==> src/rtl/des_ahb_pkg.sv <==
// Shared AHB-Lite encodings, DES slave register map and FSM state types
// for the Triple DES AHB-Lite initiator.
package des_ahb_pkg;

  localparam logic [1:0] HTRANS_IDLE   = 2'b00;
  localparam logic [1:0] HTRANS_NONSEQ = 2'b10;
  localparam logic [2:0] HSIZE_64      = 3'b011;
  localparam logic [2:0] HBURST_SINGLE = 3'b000;
  localparam logic [3:0] HPROT_DES     = 4'h3;

  localparam logic [7:0] OFF_DATA   = 8'h00;
  localparam logic [7:0] OFF_KEY1   = 8'h08;
  localparam logic [7:0] OFF_KEY2   = 8'h10;
  localparam logic [7:0] OFF_KEY3   = 8'h18;
  localparam logic [7:0] OFF_CTRL   = 8'h20;
  localparam logic [7:0] OFF_STATUS = 8'h28;
  localparam logic [7:0] OFF_RESULT = 8'h30;

  // Job steps: 0..3 data/keys, then CTRL, STATUS poll, RESULT read.
  localparam logic [2:0] STEP_CTRL   = 3'd4;
  localparam logic [2:0] STEP_STATUS = 3'd5;
  localparam logic [2:0] STEP_RESULT = 3'd6;

  typedef enum logic [2:0] {
    M_IDLE      = 3'd0,
    M_BUS       = 3'd1,
    M_POLL_WAIT = 3'd2,
    M_DONE      = 3'd3,
    M_ERR       = 3'd4
  } master_state_t;

  typedef enum logic [1:0] {
    X_IDLE = 2'd0,
    X_ADDR = 2'd1,
    X_DATA = 2'd2
  } xfer_state_t;

  function automatic logic [7:0] step_offset(input logic [2:0] step);
    case (step)
      3'd0:    return OFF_DATA;
      3'd1:    return OFF_KEY1;
      3'd2:    return OFF_KEY2;
      3'd3:    return OFF_KEY3;
      3'd4:    return OFF_CTRL;
      3'd5:    return OFF_STATUS;
      default: return OFF_RESULT;
    endcase
  endfunction

endpackage

==> src/rtl/ahb_lite_single_xfer.sv <==
// One non-overlapped AHB-Lite single transfer (ADDR then DATA phase).
// req is sampled when idle and again on the completing DATA cycle, so transfers chain back-to-back.
module ahb_lite_single_xfer
  import des_ahb_pkg::*;
(
  input  logic        clk,
  input  logic        rst,
  input  logic        req,
  input  logic [31:0] addr,
  input  logic        write,
  input  logic [63:0] wdata,
  output logic        done,
  output logic        err,
  output logic [1:0]  dbg_state,
  output logic [31:0] haddr,
  output logic        hwrite,
  output logic [1:0]  htrans,
  output logic [63:0] hwdata,
  input  logic        hready,
  input  logic        hresp
);

  xfer_state_t state;

  assign done      = (state == X_DATA) && hready && !hresp;
  assign err       = (state == X_DATA) && hresp;
  assign dbg_state = state;

  always_ff @(posedge clk) begin
    if (rst) begin
      state  <= X_IDLE;
      htrans <= HTRANS_IDLE;
      haddr  <= '0;
      hwrite <= 1'b0;
      hwdata <= '0;
    end else begin
      case (state)
        X_IDLE: begin
          if (req) begin
            htrans <= HTRANS_NONSEQ;
            haddr  <= addr;
            hwrite <= write;
            state  <= X_ADDR;
          end
        end
        X_ADDR: begin
          if (hready) begin
            htrans <= HTRANS_IDLE;
            if (hwrite) hwdata <= wdata;
            state  <= X_DATA;
          end
        end
        X_DATA: begin
          // An error response aborts on its first cycle; the bus is already IDLE here.
          if (hresp) begin
            state <= X_IDLE;
          end else if (hready) begin
            if (req) begin
              htrans <= HTRANS_NONSEQ;
              haddr  <= addr;
              hwrite <= write;
              state  <= X_ADDR;
            end else begin
              state <= X_IDLE;
            end
          end
        end
        default: state <= X_IDLE;
      endcase
    end
  end

endmodule

==> src/rtl/ahb_lite_des_master.sv <==
// AHB-Lite initiator running one Triple DES job on the DES slave: write DATA/KEY1-3/CTRL,
// poll STATUS, read RESULT. Optional poll timeout enabled by DES_MASTER_TIMEOUT_EN.
module ahb_lite_des_master
  import des_ahb_pkg::*;
#(
  parameter logic [31:0] BASE_ADDR = 32'hAAAAAA00,
  parameter int          POLL_GAP  = 4
`ifdef DES_MASTER_TIMEOUT_EN
  , parameter int        TIMEOUT_POLLS = 1024
`endif
) (
  input  logic        HCLK,
  input  logic        HRESET,
  input  logic        start_valid,
  output logic        start_ready,
  input  logic [63:0] in_data,
  input  logic [63:0] in_key1,
  input  logic [63:0] in_key2,
  input  logic [63:0] in_key3,
  input  logic        in_encrypt,
  output logic        result_valid,
  input  logic        result_ready,
  output logic [63:0] result_data,
  output logic        result_error,
  output logic [31:0] HADDR,
  output logic        HWRITE,
  output logic [1:0]  HTRANS,
  output logic [2:0]  HSIZE,
  output logic [2:0]  HBURST,
  output logic [3:0]  HPROT,
  output logic        HMASTLOCK,
  output logic [63:0] HWDATA,
  input  logic [63:0] HRDATA,
  input  logic        HREADY,
  input  logic        HRESP,
  output logic [4:0]  dbg_state
);

  localparam int GAP_W = (POLL_GAP > 1) ? $clog2(POLL_GAP + 1) : 1;

  master_state_t    state;
  logic [2:0]       step, step_nxt;
  logic [GAP_W-1:0] gap_cnt;
  logic [63:0]      job_data, job_key1, job_key2, job_key3;
  logic             job_enc;
  logic             req, xfer_done, xfer_err, write, poll_expired;
  logic [31:0]      addr;
  logic [63:0]      wdata;
  logic [1:0]       xfer_dbg;

  assign HSIZE       = HSIZE_64;
  assign HBURST      = HBURST_SINGLE;
  assign HPROT       = HPROT_DES;
  assign HMASTLOCK   = 1'b0;
  assign start_ready = (state == M_IDLE);
  assign dbg_state   = {xfer_dbg, state};

`ifdef DES_MASTER_TIMEOUT_EN
  localparam int PC_W = $clog2(TIMEOUT_POLLS + 1);
  logic [PC_W-1:0] poll_cnt;

  assign poll_expired = (int'(poll_cnt) >= TIMEOUT_POLLS - 1);

  // Consecutive not-done polls; saturates rather than wrapping.
  always_ff @(posedge HCLK) begin
    if (HRESET || state == M_IDLE) begin
      poll_cnt <= '0;
    end else if (state == M_BUS && xfer_done && step == STEP_STATUS) begin
      if (HRDATA[0])             poll_cnt <= '0;
      else if (poll_cnt != '1)   poll_cnt <= poll_cnt + 1'b1;
    end
  end
`else
  assign poll_expired = 1'b0;
`endif

  // The request for the next transfer is presented on the completing cycle so
  // the sub-module can chain it without an idle gap.
  always_comb begin
    req      = 1'b0;
    step_nxt = step;
    case (state)
      M_BUS: begin
        if (!xfer_done) begin
          req = 1'b1;
        end else if (step < STEP_STATUS) begin
          step_nxt = step + 3'd1;
          req      = 1'b1;
        end else if (step == STEP_STATUS) begin
          if (HRDATA[0]) begin
            step_nxt = STEP_RESULT;
            req      = 1'b1;
          end else if (POLL_GAP == 0 && !poll_expired) begin
            req = 1'b1;
          end
        end
      end
      M_POLL_WAIT: req = (gap_cnt == '0);
      default: ;
    endcase
  end

  always_comb begin
    addr  = BASE_ADDR + {24'd0, step_offset(step_nxt)};
    write = (step_nxt < STEP_STATUS);
    case (step_nxt)
      3'd0:      wdata = job_data;
      3'd1:      wdata = job_key1;
      3'd2:      wdata = job_key2;
      3'd3:      wdata = job_key3;
      STEP_CTRL: wdata = {62'd0, 1'b1, job_enc};
      default:   wdata = '0;
    endcase
  end

  always_ff @(posedge HCLK) begin
    if (HRESET) begin
      state        <= M_IDLE;
      step         <= '0;
      gap_cnt      <= '0;
      job_data     <= '0;
      job_key1     <= '0;
      job_key2     <= '0;
      job_key3     <= '0;
      job_enc      <= 1'b0;
      result_valid <= 1'b0;
      result_data  <= '0;
      result_error <= 1'b0;
    end else begin
      case (state)
        M_IDLE: begin
          if (start_valid) begin
            job_data <= in_data;
            job_key1 <= in_key1;
            job_key2 <= in_key2;
            job_key3 <= in_key3;
            job_enc  <= in_encrypt;
            step     <= '0;
            state    <= M_BUS;
          end
        end
        M_BUS: begin
          if (xfer_err) begin
            result_valid <= 1'b1;
            result_error <= 1'b1;
            result_data  <= '0;
            state        <= M_ERR;
          end else if (xfer_done) begin
            if (step == STEP_RESULT) begin
              result_valid <= 1'b1;
              result_error <= 1'b0;
              result_data  <= HRDATA;
              state        <= M_DONE;
            end else if (step == STEP_STATUS && !HRDATA[0]) begin
              if (poll_expired) begin
                result_valid <= 1'b1;
                result_error <= 1'b1;
                result_data  <= '0;
                state        <= M_ERR;
              end else if (POLL_GAP != 0) begin
                gap_cnt <= GAP_W'(POLL_GAP - 1);
                state   <= M_POLL_WAIT;
              end
            end else begin
              step <= step_nxt;
            end
          end
        end
        M_POLL_WAIT: begin
          if (gap_cnt == '0) state   <= M_BUS;
          else               gap_cnt <= gap_cnt - 1'b1;
        end
        M_DONE, M_ERR: begin
          if (result_ready) begin
            result_valid <= 1'b0;
            state        <= M_IDLE;
          end
        end
        default: state <= M_IDLE;
      endcase
    end
  end

  ahb_lite_single_xfer u_xfer (
    .clk       (HCLK),
    .rst       (HRESET),
    .req       (req),
    .addr      (addr),
    .write     (write),
    .wdata     (wdata),
    .done      (xfer_done),
    .err       (xfer_err),
    .dbg_state (xfer_dbg),
    .haddr     (HADDR),
    .hwrite    (HWRITE),
    .htrans    (HTRANS),
    .hwdata    (HWDATA),
    .hready    (HREADY),
    .hresp     (HRESP)
  );

endmodule
==> config.mk <==
export PLATFORM = asap7
export DESIGN_NAME = ahb_lite_des_master
export DESIGN_NICKNAME = d
export VERILOG_FILES = /design/src/rtl/des_ahb_pkg.sv /design/src/rtl/ahb_lite_single_xfer.sv /design/src/rtl/ahb_lite_des_master.sv
export SDC_FILE = /design/constraint.sdc
export NUM_CORES = 1
export LEC_CHECK = 0
export BUFFER_PORTS_ARGS = -buffer_cell BUFx2_ASAP7_75t_R
export CORE_MARGIN = 1
export CORE_UTILIZATION = 39
export CORNER = TC
export DETAILED_ROUTE_END_ITERATION = 16
export PLACE_DENSITY = 0.61
export SETUP_SLACK_MARGIN = 10.0
export SYNTH_ARGS = -nofsm -noshare
export SYNTH_HDL_FRONTEND = slang
export SYNTH_HIERARCHICAL = 1
export SYNTH_MINIMUM_KEEP_SIZE = 0
export SYNTH_SLANG_ARGS = --single-unit
==> constraint.sdc <==
# times in ps, capacitances in fF
create_clock -name HCLK -period 480 [get_ports HCLK]
set_input_delay 96 -clock HCLK [delete_from_list [all_inputs] [get_ports HCLK]]
set_output_delay 96 -clock HCLK [all_outputs]
set_load 3 [all_outputs]
==> impl.org, run 1 <==
** Timing
- Final Setup Violations :: 0
- Max_slew headroom :: 20.6%
- Fin worst setup slack :: 45.7 ps
- Clock Skews :: 9.21 ps
- Counting I/O delays and the setup requirement, the final critical path takes 434 ps.
- The worst path uses 90.5% of the clock period.
- Setup repair after global routing left no endpoint under its margin.
- The total count of hold-check failures in the final report is 0.
- Timing would allow up to 2300 MHz.
- The total count of max-transition violations in the final report was 0.
- At the pin with the least slew margin, the transition time is 254 ps.
- For the final routed database, the setup TNS stands at 0 ps.

** Clock tree
- The clock drives 432 sinks.
- H-tree depth :: 1
- CTS placed an instance of BUFx8_ASAP7_75t_R at the clock tree root.
- CTS max path bufs :: 3
- Post-CTS timing repair inserted 0 buffers for setup.
- For this design, the CTS-stage hold fixing added 0 buffers.
- Number of buffers added by the clock tree synthesis step :: 25
- TritonCTS built the clock tree.
- Clock-pin slew on the worst setup and hold paths :: 20 ps
- Gates resized during post-CTS repair numbered 0.
- Later-pin clock latency in the skew report :: 96 ps

** Cells and area
- Cells with a size suffix above 1 make up 47.0% of the layout.
- Antenna Diode Count :: 0
- From synthesis to final layout, the design area changed by 14.5%.
- Final Net Count :: 3,090
- Most common cell after layout, fill and taps aside :: BUFx2_ASAP7_75t_R
- In the final layout, the multi-input gates occupy 130 sq um.
- Register area :: 126 sq um
- Leaving out fill and tap cells, the most frequent cells in the layout are BUFx2_ASAP7_75t_R, INVx1_ASAP7_75t_R, DFFHQNx1_ASAP7_75t_R.
- After the flow finishes, the layout carries non-filler instances totaling 3,032.
- Number of fill cells in the layout :: 3,848
- At the end of the flow the core is filled with cells to 45.3%.

** Synth
- Among all flip-flop cells after synthesis, the most frequent one is DFFHQNx1_ASAP7_75t_R.
- Counting distinct cell types in the post-synthesis netlist gives 43.
- Sequential area share after synthesis :: 42.4%
- Counting flops and latches in the post-synthesis netlist gives 432.
- Avg Synthesized Cell Area :: 0.125 sq um
- The cell area that synthesis handed to floorplanning was 297 sq um.
- Count of mapped cells out of synthesis :: 2,373
- Counting flops with an async set or reset pin after synthesis yields a share of 0%.
- Yosys warnings :: 33

** Floorplan
- CORE AREA :: 751 sq um
- Number of rows created at floorplan :: 101
- In this run the horizontal extent of the chip is 29.6 um.
- Starting density of the core :: 39.5%
- Number of I/O pins :: 509
- Die area :: 876 sq um
- In this run the vertical extent of the chip is 29.6 um.

** Critical path
- Setup slack of the most critical reg-to-reg path :: 46 ps
- The worst register-to-register path ends at u_xfer/hwdata[35].
- The worst setup path is of the flip-flop to flip-flop kind.
- STA classifies the critical path endpoint as a flip-flop.
- Kind of start point of the critical path :: flip-flop
- The startpoint identified for the worst register-to-register timing path is u_xfer/dbg_state[1].
- Crit path depth :: 9
- The number of cells on the worst reg-to-reg path is 9.
- Following the worst setup path forward leads to its endpoint at u_xfer/hwdata[35].
- On the critical path the largest part of the delay comes from simple AND/OR/NAND/NOR gates.
- Along the worst path, the maximum fanout reaches 19.
- Data on the critical path is required at its endpoint by 565 ps.
- Worst-path cell chain :: INVx3 -> AND4x1 -> INVx2 -> OR4x1 -> AOI22x1 -> NOR2x2 -> BUFx6f -> AO221x1 -> OA211x2
- Cell at the slowest stage of the critical path :: OR4x1_ASAP7_75t_R
- The critical path starts at u_xfer/dbg_state[1].
- The largest single stage delay on the critical path is 67 ps.
- Number of buffer and inverter stages on the critical path :: 3
- STA puts the critical path data arrival time at 519 ps.

** Route
- Number of nets with antenna violations after routing :: 0
- Number of vias after detailed routing :: 22,700
- The pre-antenna-repair detailed-routing pass consisted of 4 iterations.
- After the first detailed-routing iteration, the DRC count stood at 812.
- In the routed design, unresolved DRC markers number 0.
- Summed over all layers, the routed wires come to 8210 um.
- Routed wire per std cell :: 2.71 um
- Using the TritonRoute via totals, the vias-per-cell ratio works out to 7.50.

** Placement
- Place WS :: 7.66 ps
- Number of input and output port buffers inserted :: 496
- Routability-driven placement finished with a final weighted congestion of 0.573.
- Sum of net half-perimeters after detailed placement :: 5860 um
- The number of placed instances, taps included, is 2,988.

** GRT
- Global-route wire length before repair :: 11,800 um
- The via count of the first global-routing pass is 20,500.
- GRT Total Usage :: 10.7%
- Total gr overflow :: 0
- Entering global routing, the biggest net connects 146 pins.

** Power and ir drop
- Summed over all cells, the static leakage comes to 321 nW.
- Total power density per cell area :: 7540 nW/um^2
- Across the VDD grid, the largest voltage drop is 2.86 mV.

** Hold path
- The min-delay analysis places its worst path in the category primary input to flip-flop.

** Job
- Max-capacitance violation count :: 0

** Status
- The run finished with clean final reports.
[cells by family after synthesis]
group           Yosys count  share of synthesized area [%]
simple gates            581                           17.6
xor+xnor                  2                          0.113
buf+inv                 732                           13.8
other cells               3                         0.0442
flops                   432                           42.4
compound gates          623                           26.0
[power by group]
group	leakage, nW	switching (mW)	internal [mW]
sequential	96.8	0.0396	1.22
combinational	210	0.251	0.269
clock	14.8	0.375	0.411
total	321	0.665	1.90
[cell usage after synthesis, types with 2 or more instances]
cell / count / area share [%]
AND2x2_ASAP7_75t_R: 73 / 2.2
AND3x1_ASAP7_75t_R: 31 / 0.91
AND4x1_ASAP7_75t_R: 60 / 2.1
AND5x1_ASAP7_75t_R: 2 / 0.079
AO211x2_ASAP7_75t_R: 2 / 0.16
AO21x1_ASAP7_75t_R: 47 / 1.4
AO221x1_ASAP7_75t_R: 101 / 5.0
AO221x2_ASAP7_75t_R: 10 / 0.54
AO22x1_ASAP7_75t_R: 2 / 0.088
AO32x1_ASAP7_75t_R: 6 / 0.24
AOI211x1_ASAP7_75t_R: 3 / 0.18
AOI21x1_ASAP7_75t_R: 4 / 0.16
BUFx12f_ASAP7_75t_R: 3 / 0.27
BUFx2_ASAP7_75t_R: 158 / 3.9
BUFx3_ASAP7_75t_R: 37 / 1.1
BUFx4f_ASAP7_75t_R: 7 / 0.28
BUFx6f_ASAP7_75t_R: 15 / 0.74
DFFHQNx1_ASAP7_75t_R: 432 / 42
INVx1_ASAP7_75t_R: 506 / 7.5
INVx2_ASAP7_75t_R: 3 / 0.059
INVx3_ASAP7_75t_R: 2 / 0.049
NAND2x1_ASAP7_75t_R: 105 / 3.1
NOR2x1_ASAP7_75t_R: 8 / 0.24
OA211x2_ASAP7_75t_R: 363 / 14
OA21x2_ASAP7_75t_R: 9 / 0.31
OA33x2_ASAP7_75t_R: 7 / 0.34
OAI21x1_ASAP7_75t_R: 3 / 0.12
OAI22x1_ASAP7_75t_R: 64 / 3.1
OR2x2_ASAP7_75t_R: 237 / 7.0
OR3x1_ASAP7_75t_R: 44 / 1.3
OR4x1_ASAP7_75t_R: 15 / 0.52
OR5x1_ASAP7_75t_R: 2 / 0.079
TIELOx1_ASAP7_75t_R: 2 / 0.029
[sequential cells by signal, indices dropped and copies added (netlist names), 2 cells and up]
register / count
job_data: 64
u_xfer/dbg_state: 2
job_key1: 64
u_xfer/hwdata: 64
gap_cnt: 3
job_key3: 64
state: 3
step: 3
result_data: 64
job_key2: 64
u_xfer/haddr: 32
[per-stage QoR]
stage | instance area [sq um] | hold slack (ps) | total power [mW]
global route | 340 | 23.6 | 2.63
global placement | 330 | 53.9 | 1.80
floorplan | 299 | 52.1 | 1.70
finish | 340 | 29.5 | 2.56
CTS | 340 | 23.6 | 2.57
detailed placement | 330 | 55.6 | 1.81
[layout make-up]
type / instances / area share (%)
Tap cell: 253 / 2.17
Tie cell: 41 / 0.528
Timing Repair Buffer: 545 / 12.6
Sequential cell: 432 / 37.1
Inverter: 512 / 6.65
Clock inverter: 3 / 0.0729
Clock buffer: 40 / 2.80
Multi-Input combinational cell: 1206 / 38.1
[routing by layer]
metal	GRT usage [%]	part of all wire (%)	vias to the layer above	wire, um
M5	3.79	6.0	0	493
M1	-	-	8689	-
M3	19.9	43	1644	3570
M4	3.97	12	355	959
M7	0	0	-	0
M2	25.3	39	12100	3190
M6	0	0	0	0
[worst min-delay path by stage]
stage | cells after the start | slack, ps | start | end
2_1_floorplan | 1 | 52 | gap_cnt[2] | gap_cnt[2]
3_3_place_gp | 1 | 54 | gap_cnt[2] | gap_cnt[2]
3_5_place_dp | 1 | 56 | gap_cnt[2] | gap_cnt[2]
4_1_cts | 2 | 24 | in_key1[45] | job_key1[45]
5_1_grt | 2 | 24 | in_key3[53] | job_key3[53]
6_report | 2 | 29 | in_data[45] | job_data[45]
No activity file was read; power rests on OpenSTA's default activity.
==> inputs of run 2 (changes only) <==
--- a/config.mk
+++ b/config.mk
@@ -6,9 +6,9 @@
 export NUM_CORES = 1
 export LEC_CHECK = 0
 export BUFFER_PORTS_ARGS = -buffer_cell BUFx2_ASAP7_75t_R
-export CORE_MARGIN = 1
 export CORE_UTILIZATION = 39
 export CORNER = TC
+export CTS_BUF_LIST = BUFx16f_ASAP7_75t_R
 export DETAILED_ROUTE_END_ITERATION = 16
 export PLACE_DENSITY = 0.61
 export SETUP_SLACK_MARGIN = 10.0
==> impl.org, run 2 (synthesis gave the netlist of run 1 again) <==
** Cells and area
- In the final design database the tool counted 3,090 nets.
- For this run, the number of standard cells in the final layout without fillers is 3,032.
- Of the cells placed in the final design, the portion with a size suffix greater than 1 is 46.7%.
- Most used cells in the layout excluding fill and tap cells :: INVx1_ASAP7_75t_R, BUFx2_ASAP7_75t_R, DFFHQNx1_ASAP7_75t_R
- With fillers left out, the area of the finished cells amounts to 339 sq um.
- The library cell used most frequently in the layout, excluding fill and tap cells, is INVx1_ASAP7_75t_R.
- Antenna Diode Count :: 0
- Relative to the synthesized area, the layout overhead comes to 14.4%.

** Placement
- Standard cell area after detailed placement :: 330 sq um
- The congestion estimate from routability-driven global placement came to 0.573.
- In this run the tool buffered the top-level ports with 496 buffer cells.
- The number of placed instances, taps included, is 2,988.
- Timing analysis after detailed placement gives a worst setup slack of 7.66 ps.
- Once detailed placement completed, the half-perimeter wirelength came to 5860 um.

** Critical path
- Beginning of the worst register-to-register path :: u_xfer/dbg_state[1]
- STA puts the critical path data required time at 549 ps.
- CP max FO :: 19
- STA classifies the critical path endpoint as a flip-flop.
- Class of the most critical setup path :: flip-flop to flip-flop
- The worst register-to-register path ends at u_xfer/hwdata[35].
- The signal on the critical path passes through INVx3 -> AND4x1 -> INVx2 -> OR4x1 -> AOI22x1 -> NOR2x2 -> BUFx6f -> AO221x1 -> OA211x2.
- Setup slack of the most critical reg-to-reg path :: 47 ps
- STA classifies the critical path startpoint as a flip-flop.
- R2r worst-path depth :: 9
- Crit path capture :: u_xfer/hwdata[35]
- In this design, the stage delay of the slowest critical-path cell is 68 ps.
- CP startpoint :: u_xfer/dbg_state[1]
- For this design, the slowest cell found on the critical path is OR4x1_ASAP7_75t_R.
- Worst path arrival time :: 501 ps

** Timing
- RSZ-0062 raised after global routing :: false
- Dividing the final minimum period by the clock period gives 90.1%.
- Setup violations remaining at the end of the flow were counted as 0.
- Max_slew headroom :: 19.5%
- Across all hold checks on the routed design, the worst slack comes to 48.3 ps.
- Count of final hold-check violations :: 0
- The worst path needs 433 ps of the cycle, external delays included.
- After layout, the worst setup slack is 47.4 ps.
- Across the routed clock network, the largest skew measured is 8.36 ps.
- Max-slew violation total from the final report :: 0
- Slew @ Worst Pin :: 258 ps
- Max Fclk :: 2310 MHz
- Setup Total Neg Slack :: 0 ps

** Route
- Routed wire per std cell :: 2.71 um
- Summing over every cut layer, the via total after detailed routing is 22,900.
- Post-route M2 wirelength :: 3170 um
- M4 WL post-DR :: 981 um
- After detailed routing, the number of remaining DRC violations is 0.
- The first routing iteration left 797 violations.
- Vias per std cell :: 7.54
- First-pass iteration count of the detailed router :: 6
- Number of nets with antenna violations after routing :: 0
- Summed over all layers, the routed wires come to 8210 um.
- The routed design uses 3570 um of M3 wire.

** Clock tree
- The later pin in the worst-skew pair is clocked with a latency of 79 ps.
- TritonCTS clock tree :: built
- Cell chosen for the clock root :: BUFx16f_ASAP7_75t_R
- H-tree depth :: 1
- Setup fix buffers added after clock tree synthesis :: 0
- Buffers inserted to repair hold after CTS numbered 0.
- The clock drives 432 sinks.
- TritonCTS created 25 clock buffers.
- CTS max path bufs :: 3
- Post-cts repair resize count :: 0
- After clock tree synthesis, the clock-pin slew on the worst setup and hold paths is 19 ps.

** GRT
- GRT Total Usage :: 10.8%
- M4 GRT Util :: 3.99%
- After global routing the overflow that remains totals 0.
- The first global-routing pass estimated 11,800 um of wire.
- Global route hottest layer :: M2
- For this run, global-route usage on M2 was measured as 25.3%.
- M3 Usage GRT :: 19.9%
- Via count of the first global-routing pass :: 20,500
- Pin count of the biggest net entering global routing :: 146

** Power and ir drop
- Total power density per cell area :: 7480 nW/um^2
- In this run the static leakage power is 321 nW.
- Highest ir drop seen on vdd :: 3.51 mV

** Job
- Max-cap violations in this run came to 0.

** Floorplan
- Floorplan die height :: 29.6 um
- The die covers 876 sq um.
- Starting density of the core :: 39.5%
- The region available for standard cell placement spans 751 sq um.
- Number of I/O pins :: 509
- The die is 29.6 um wide.
- The initialized floorplan defines 101 standard-cell rows.

** Hold path
- The worst hold path belongs to the class primary input to flip-flop.

** Status
- Result of the run :: finished clean
-- run 2: worst max-delay path, delay by kind of cell (launching register included) --
| family | cells | cell delay, ps |
|---|---|---|
| compound gates | 3 | 108 |
| buf+inv | 3 | 74 |
| flops | 1 | 67 |
| simple gates | 3 | 156 |
-- run 2: how the worst min path moves through the flow --
stage                      startpoint            to  cells after the start
after floorplan            gap_cnt[2]    gap_cnt[2]                      1
after global placement     gap_cnt[2]    gap_cnt[2]                      1
after detailed placement   gap_cnt[2]    gap_cnt[2]                      1
after CTS                 in_key1[45]  job_key1[45]                      2
after global routing      in_key3[53]  job_key3[53]                      2
final                     in_data[45]  job_data[45]                      2
-- run 2: area by class of cell --
type	count	area (sq um)
clock inverter	17	0.933
timing repair buffer	545	42.7
tap	253	7.38
clock buffer	26	8.34
tie	41	1.79
multi-input combinational	1206	130
inverter	512	22.6
fill	3855	412
sequential	432	126
-- run 2: power breakdown --
group / internal (mW) / switching, mW / total (mW)
clock: 0.382 / 0.378 / 0.760
sequential: 1.22 / 0.0396 / 1.26
combinational: 0.270 / 0.251 / 0.521
total: 1.87 / 0.669 / 2.54
-- run 2: metal layers --
layer	vias to the layer above	part of all wire, %
M7	-	0
M6	0	0
M5	0	6.0
M4	354	12
M3	1687	43
M2	12100	39
M1	8689	-
-- run 2: metrics by stage --
stage	power, mW	utilization, %
2_1_floorplan	1.70	-
3_3_place_gp	1.80	43.9
3_5_place_dp	1.81	43.9
4_1_cts	2.54	45.1
5_1_grt	2.60	45.2
6_report	2.54	45.2
==> inputs of run 3 (changes only) <==
--- a/config.mk
+++ b/config.mk
@@ -11,6 +11,7 @@
 export CTS_BUF_LIST = BUFx16f_ASAP7_75t_R
 export DETAILED_ROUTE_END_ITERATION = 16
 export PLACE_DENSITY = 0.61
+export RECOVER_POWER = 25
 export SETUP_SLACK_MARGIN = 10.0
 export SYNTH_ARGS = -nofsm -noshare
 export SYNTH_HDL_FRONTEND = slang
==> impl.org, run 3 (synthesis gave the netlist of run 1 again) <==
** Status
- Result of the run :: complete, but fails checks
- The final reports fail on slew limit.

** Placement
- Final weighted congestion of routability-driven global placement :: 0.573
- Number of input and output port buffers inserted :: 496
- The HPWL after detailed placement is 5860 um.
- Place WS :: 7.66 ps
- # placed instances :: 2,988

** Clock tree
- Cell chosen for the clock root :: BUFx16f_ASAP7_75t_R
- TritonCTS clock tree :: built
- Total of hold buffers inserted after clock tree synthesis :: 0
- Post-cts repair resize count :: 0
- Later-pin clock latency in the skew report :: 79 ps
- Clock-pin slew was measured on the worst setup and hold paths at 19 ps.
- In this run, CTS created clock tree buffers numbering 25.
- Total clock sinks :: 432
- H-tree depth :: 1
- Setup fix buffers added after clock tree synthesis :: 0
- CTS max path bufs :: 3

** Route
- Number of remaining DRC errors :: 0
- First-pass iteration count of the detailed router :: 4
- M4 WL post-DR :: 972 um
- Number of vias after detailed routing :: 22,700
- Vias per std cell :: 7.50
- Total M3 wirelength after detailed routing :: 3580 um
- Total wire length :: 8220 um
- In the final routing, the length of wire on M2 measures 3190 um.
- Number of nets with antenna violations after routing :: 0
- After detailed routing, the average wire length per cell comes to 2.71 um.
- The detailed router finished its first iteration with 836 violations.

** Power and ir drop
- VDD sags by at most 3.51 mV.
- Internal Pwr Total :: 1.87 mW
- Sequential fraction of design power :: 49.5%
- For this design the total switching power over the nets is 0.670 mW.
- Portion of total power attributed to the clock network :: 30.0%
- Total power density per cell area :: 7490 nW/um^2
- Net switching is 26.4% of the power.
- Combinational logic burns 20.5% of the power.
- Static leakage power :: 320 nW

** Critical path
- Kind of start point of the critical path :: flip-flop
- Of all nets on the critical path, the largest fanout is 19.
- STA puts the critical path data required time at 548 ps.
- Kind of end point of the critical path :: flip-flop
- Measured in cells, the most critical reg-to-reg path has a length of 9.
- The critical path is of the flip-flop to flip-flop type.
- For the worst setup path, the data arrival time is 514 ps.

** Cells and area
- The finished layout holds 3,032 standard cells, fillers aside.
- Number of fill cells in the layout :: 3,857
- Most common cell after layout, fill and taps aside :: INVx1_ASAP7_75t_R
- The post-route netlist has 46.5% of its cells at a drive strength greater than 1.
- Area growth syn-to-layout :: 14.3%
- Register area :: 126 sq um
- In the layout the commonest cells are INVx1_ASAP7_75t_R, BUFx2_ASAP7_75t_R, DFFHQNx1_ASAP7_75t_R.
- Final Net Count :: 3,090
- Core occupancy in the finished layout :: 45.2%
- 0 antenna diodes ended up in the layout.
- In the final layout, the multi-input gates occupy 130 sq um.

** GRT
- Pin count of the biggest net entering global routing :: 146
- For this run the aggregate overflow at the end of global routing stands at 0.
- The via count of the first global-routing pass is 20,500.
- GRT Total Usage :: 10.8%
- Global-route wire length before repair :: 11,800 um

** Floorplan
- Pin placement for this block handled 509 I/O pins.
- Starting density of the core :: 39.5%
- CORE AREA :: 751 sq um
- Number of rows created at floorplan :: 101
- In this run the vertical extent of the chip is 29.6 um.
- Die W :: 29.6 um
- Die area :: 876 sq um

** Timing
- Fin worst setup slack :: 33.6 ps
- The worst path in the final design needs a cycle of 446 ps, including I/O delays and setup.
- RSZ-0062 raised after global routing :: false
- Max_slew headroom :: -5.21%
- Setup Total Neg Slack :: 0 ps
- Max-slew violation total from the final report :: 79
- Static timing analysis puts the maximum clock frequency at 2240 MHz.
- For the final database, setup skew stands at 8.80 ps.
- Count of final hold-check violations :: 0
- Of the available clock period, the critical path in the final layout requires 93.0%.
- Setup violations remaining at the end of the flow were counted as 0.
- Slew @ Worst Pin :: 337 ps

** Hold path
- Min-Delay Path Class :: primary input to flip-flop
- Worst hold path depth :: 2

** Job
- The tool flagged a number of max-cap violations equal to 0.
run 3: critical path, stage by stage (launching register included):
cell,delay (ps)
DFFHQNx1_ASAP7_75t_R,62
INVx1_ASAP7_75t_R,29
AND4x1_ASAP7_75t_R,52
INVx1_ASAP7_75t_R,25
OR4x1_ASAP7_75t_R,69
AOI22x1_ASAP7_75t_R,40
NOR2x2_ASAP7_75t_R,37
BUFx6f_ASAP7_75t_R,37
AO221x1_ASAP7_75t_R,36
OA211x2_ASAP7_75t_R,31
run 3: final timing paths:
check                           end           startpoint  slack [ps]
setup / recovery  u_xfer/hwdata[35]  u_xfer/dbg_state[1]          34
hold / removal     u_xfer/htrans[1]               HRESET          45
setup reg to reg  u_xfer/hwdata[35]  u_xfer/dbg_state[1]          34
hold reg to reg          gap_cnt[2]           gap_cnt[2]          56
run 3: metal layers:
metal	GRT usage (%)	vias up	share of wire (%)
M7	0	-	0
M6	0	0	0
M5	3.80	0	5.9
M4	3.99	349	12
M3	19.9	1661	43
M2	25.3	12000	39
M1	-	8689	-
run 3: stage by stage:
| step | instance area (sq um) | power (mW) | hold WS, ps |
|---|---|---|---|
| after floorplan | 299 | 1.70 | 52.1 |
| after global placement | 330 | 1.80 | 53.9 |
| after detailed placement | 330 | 1.81 | 55.6 |
| after CTS | 339 | 2.54 | 40.2 |
| after global routing | 339 | 2.60 | 43.5 |
| final | 339 | 2.54 | 45.3 |
run 3: power by group through the flow:
stage | Clock, mW | Sequential, mW | Combinational, mW
6_report | 0.761 | 1.26 | 0.521
5_1_grt | 0.798 | 1.26 | 0.546
4_1_cts | 0.768 | 1.26 | 0.517
3_5_place_dp | 0 | 1.29 | 0.515
3_3_place_gp | 0 | 1.29 | 0.511
2_1_floorplan | 0 | 1.29 | 0.414
run 3: layout make-up:
class	count	area share, %
well taps	253	2.17
repair buffers	545	12.6
inverters	512	6.64
multi-input cells	1206	38.2
tie cells	41	0.529
flip-flops and latches	432	37.1
clock inverters	17	0.275
clock buffers	26	2.46
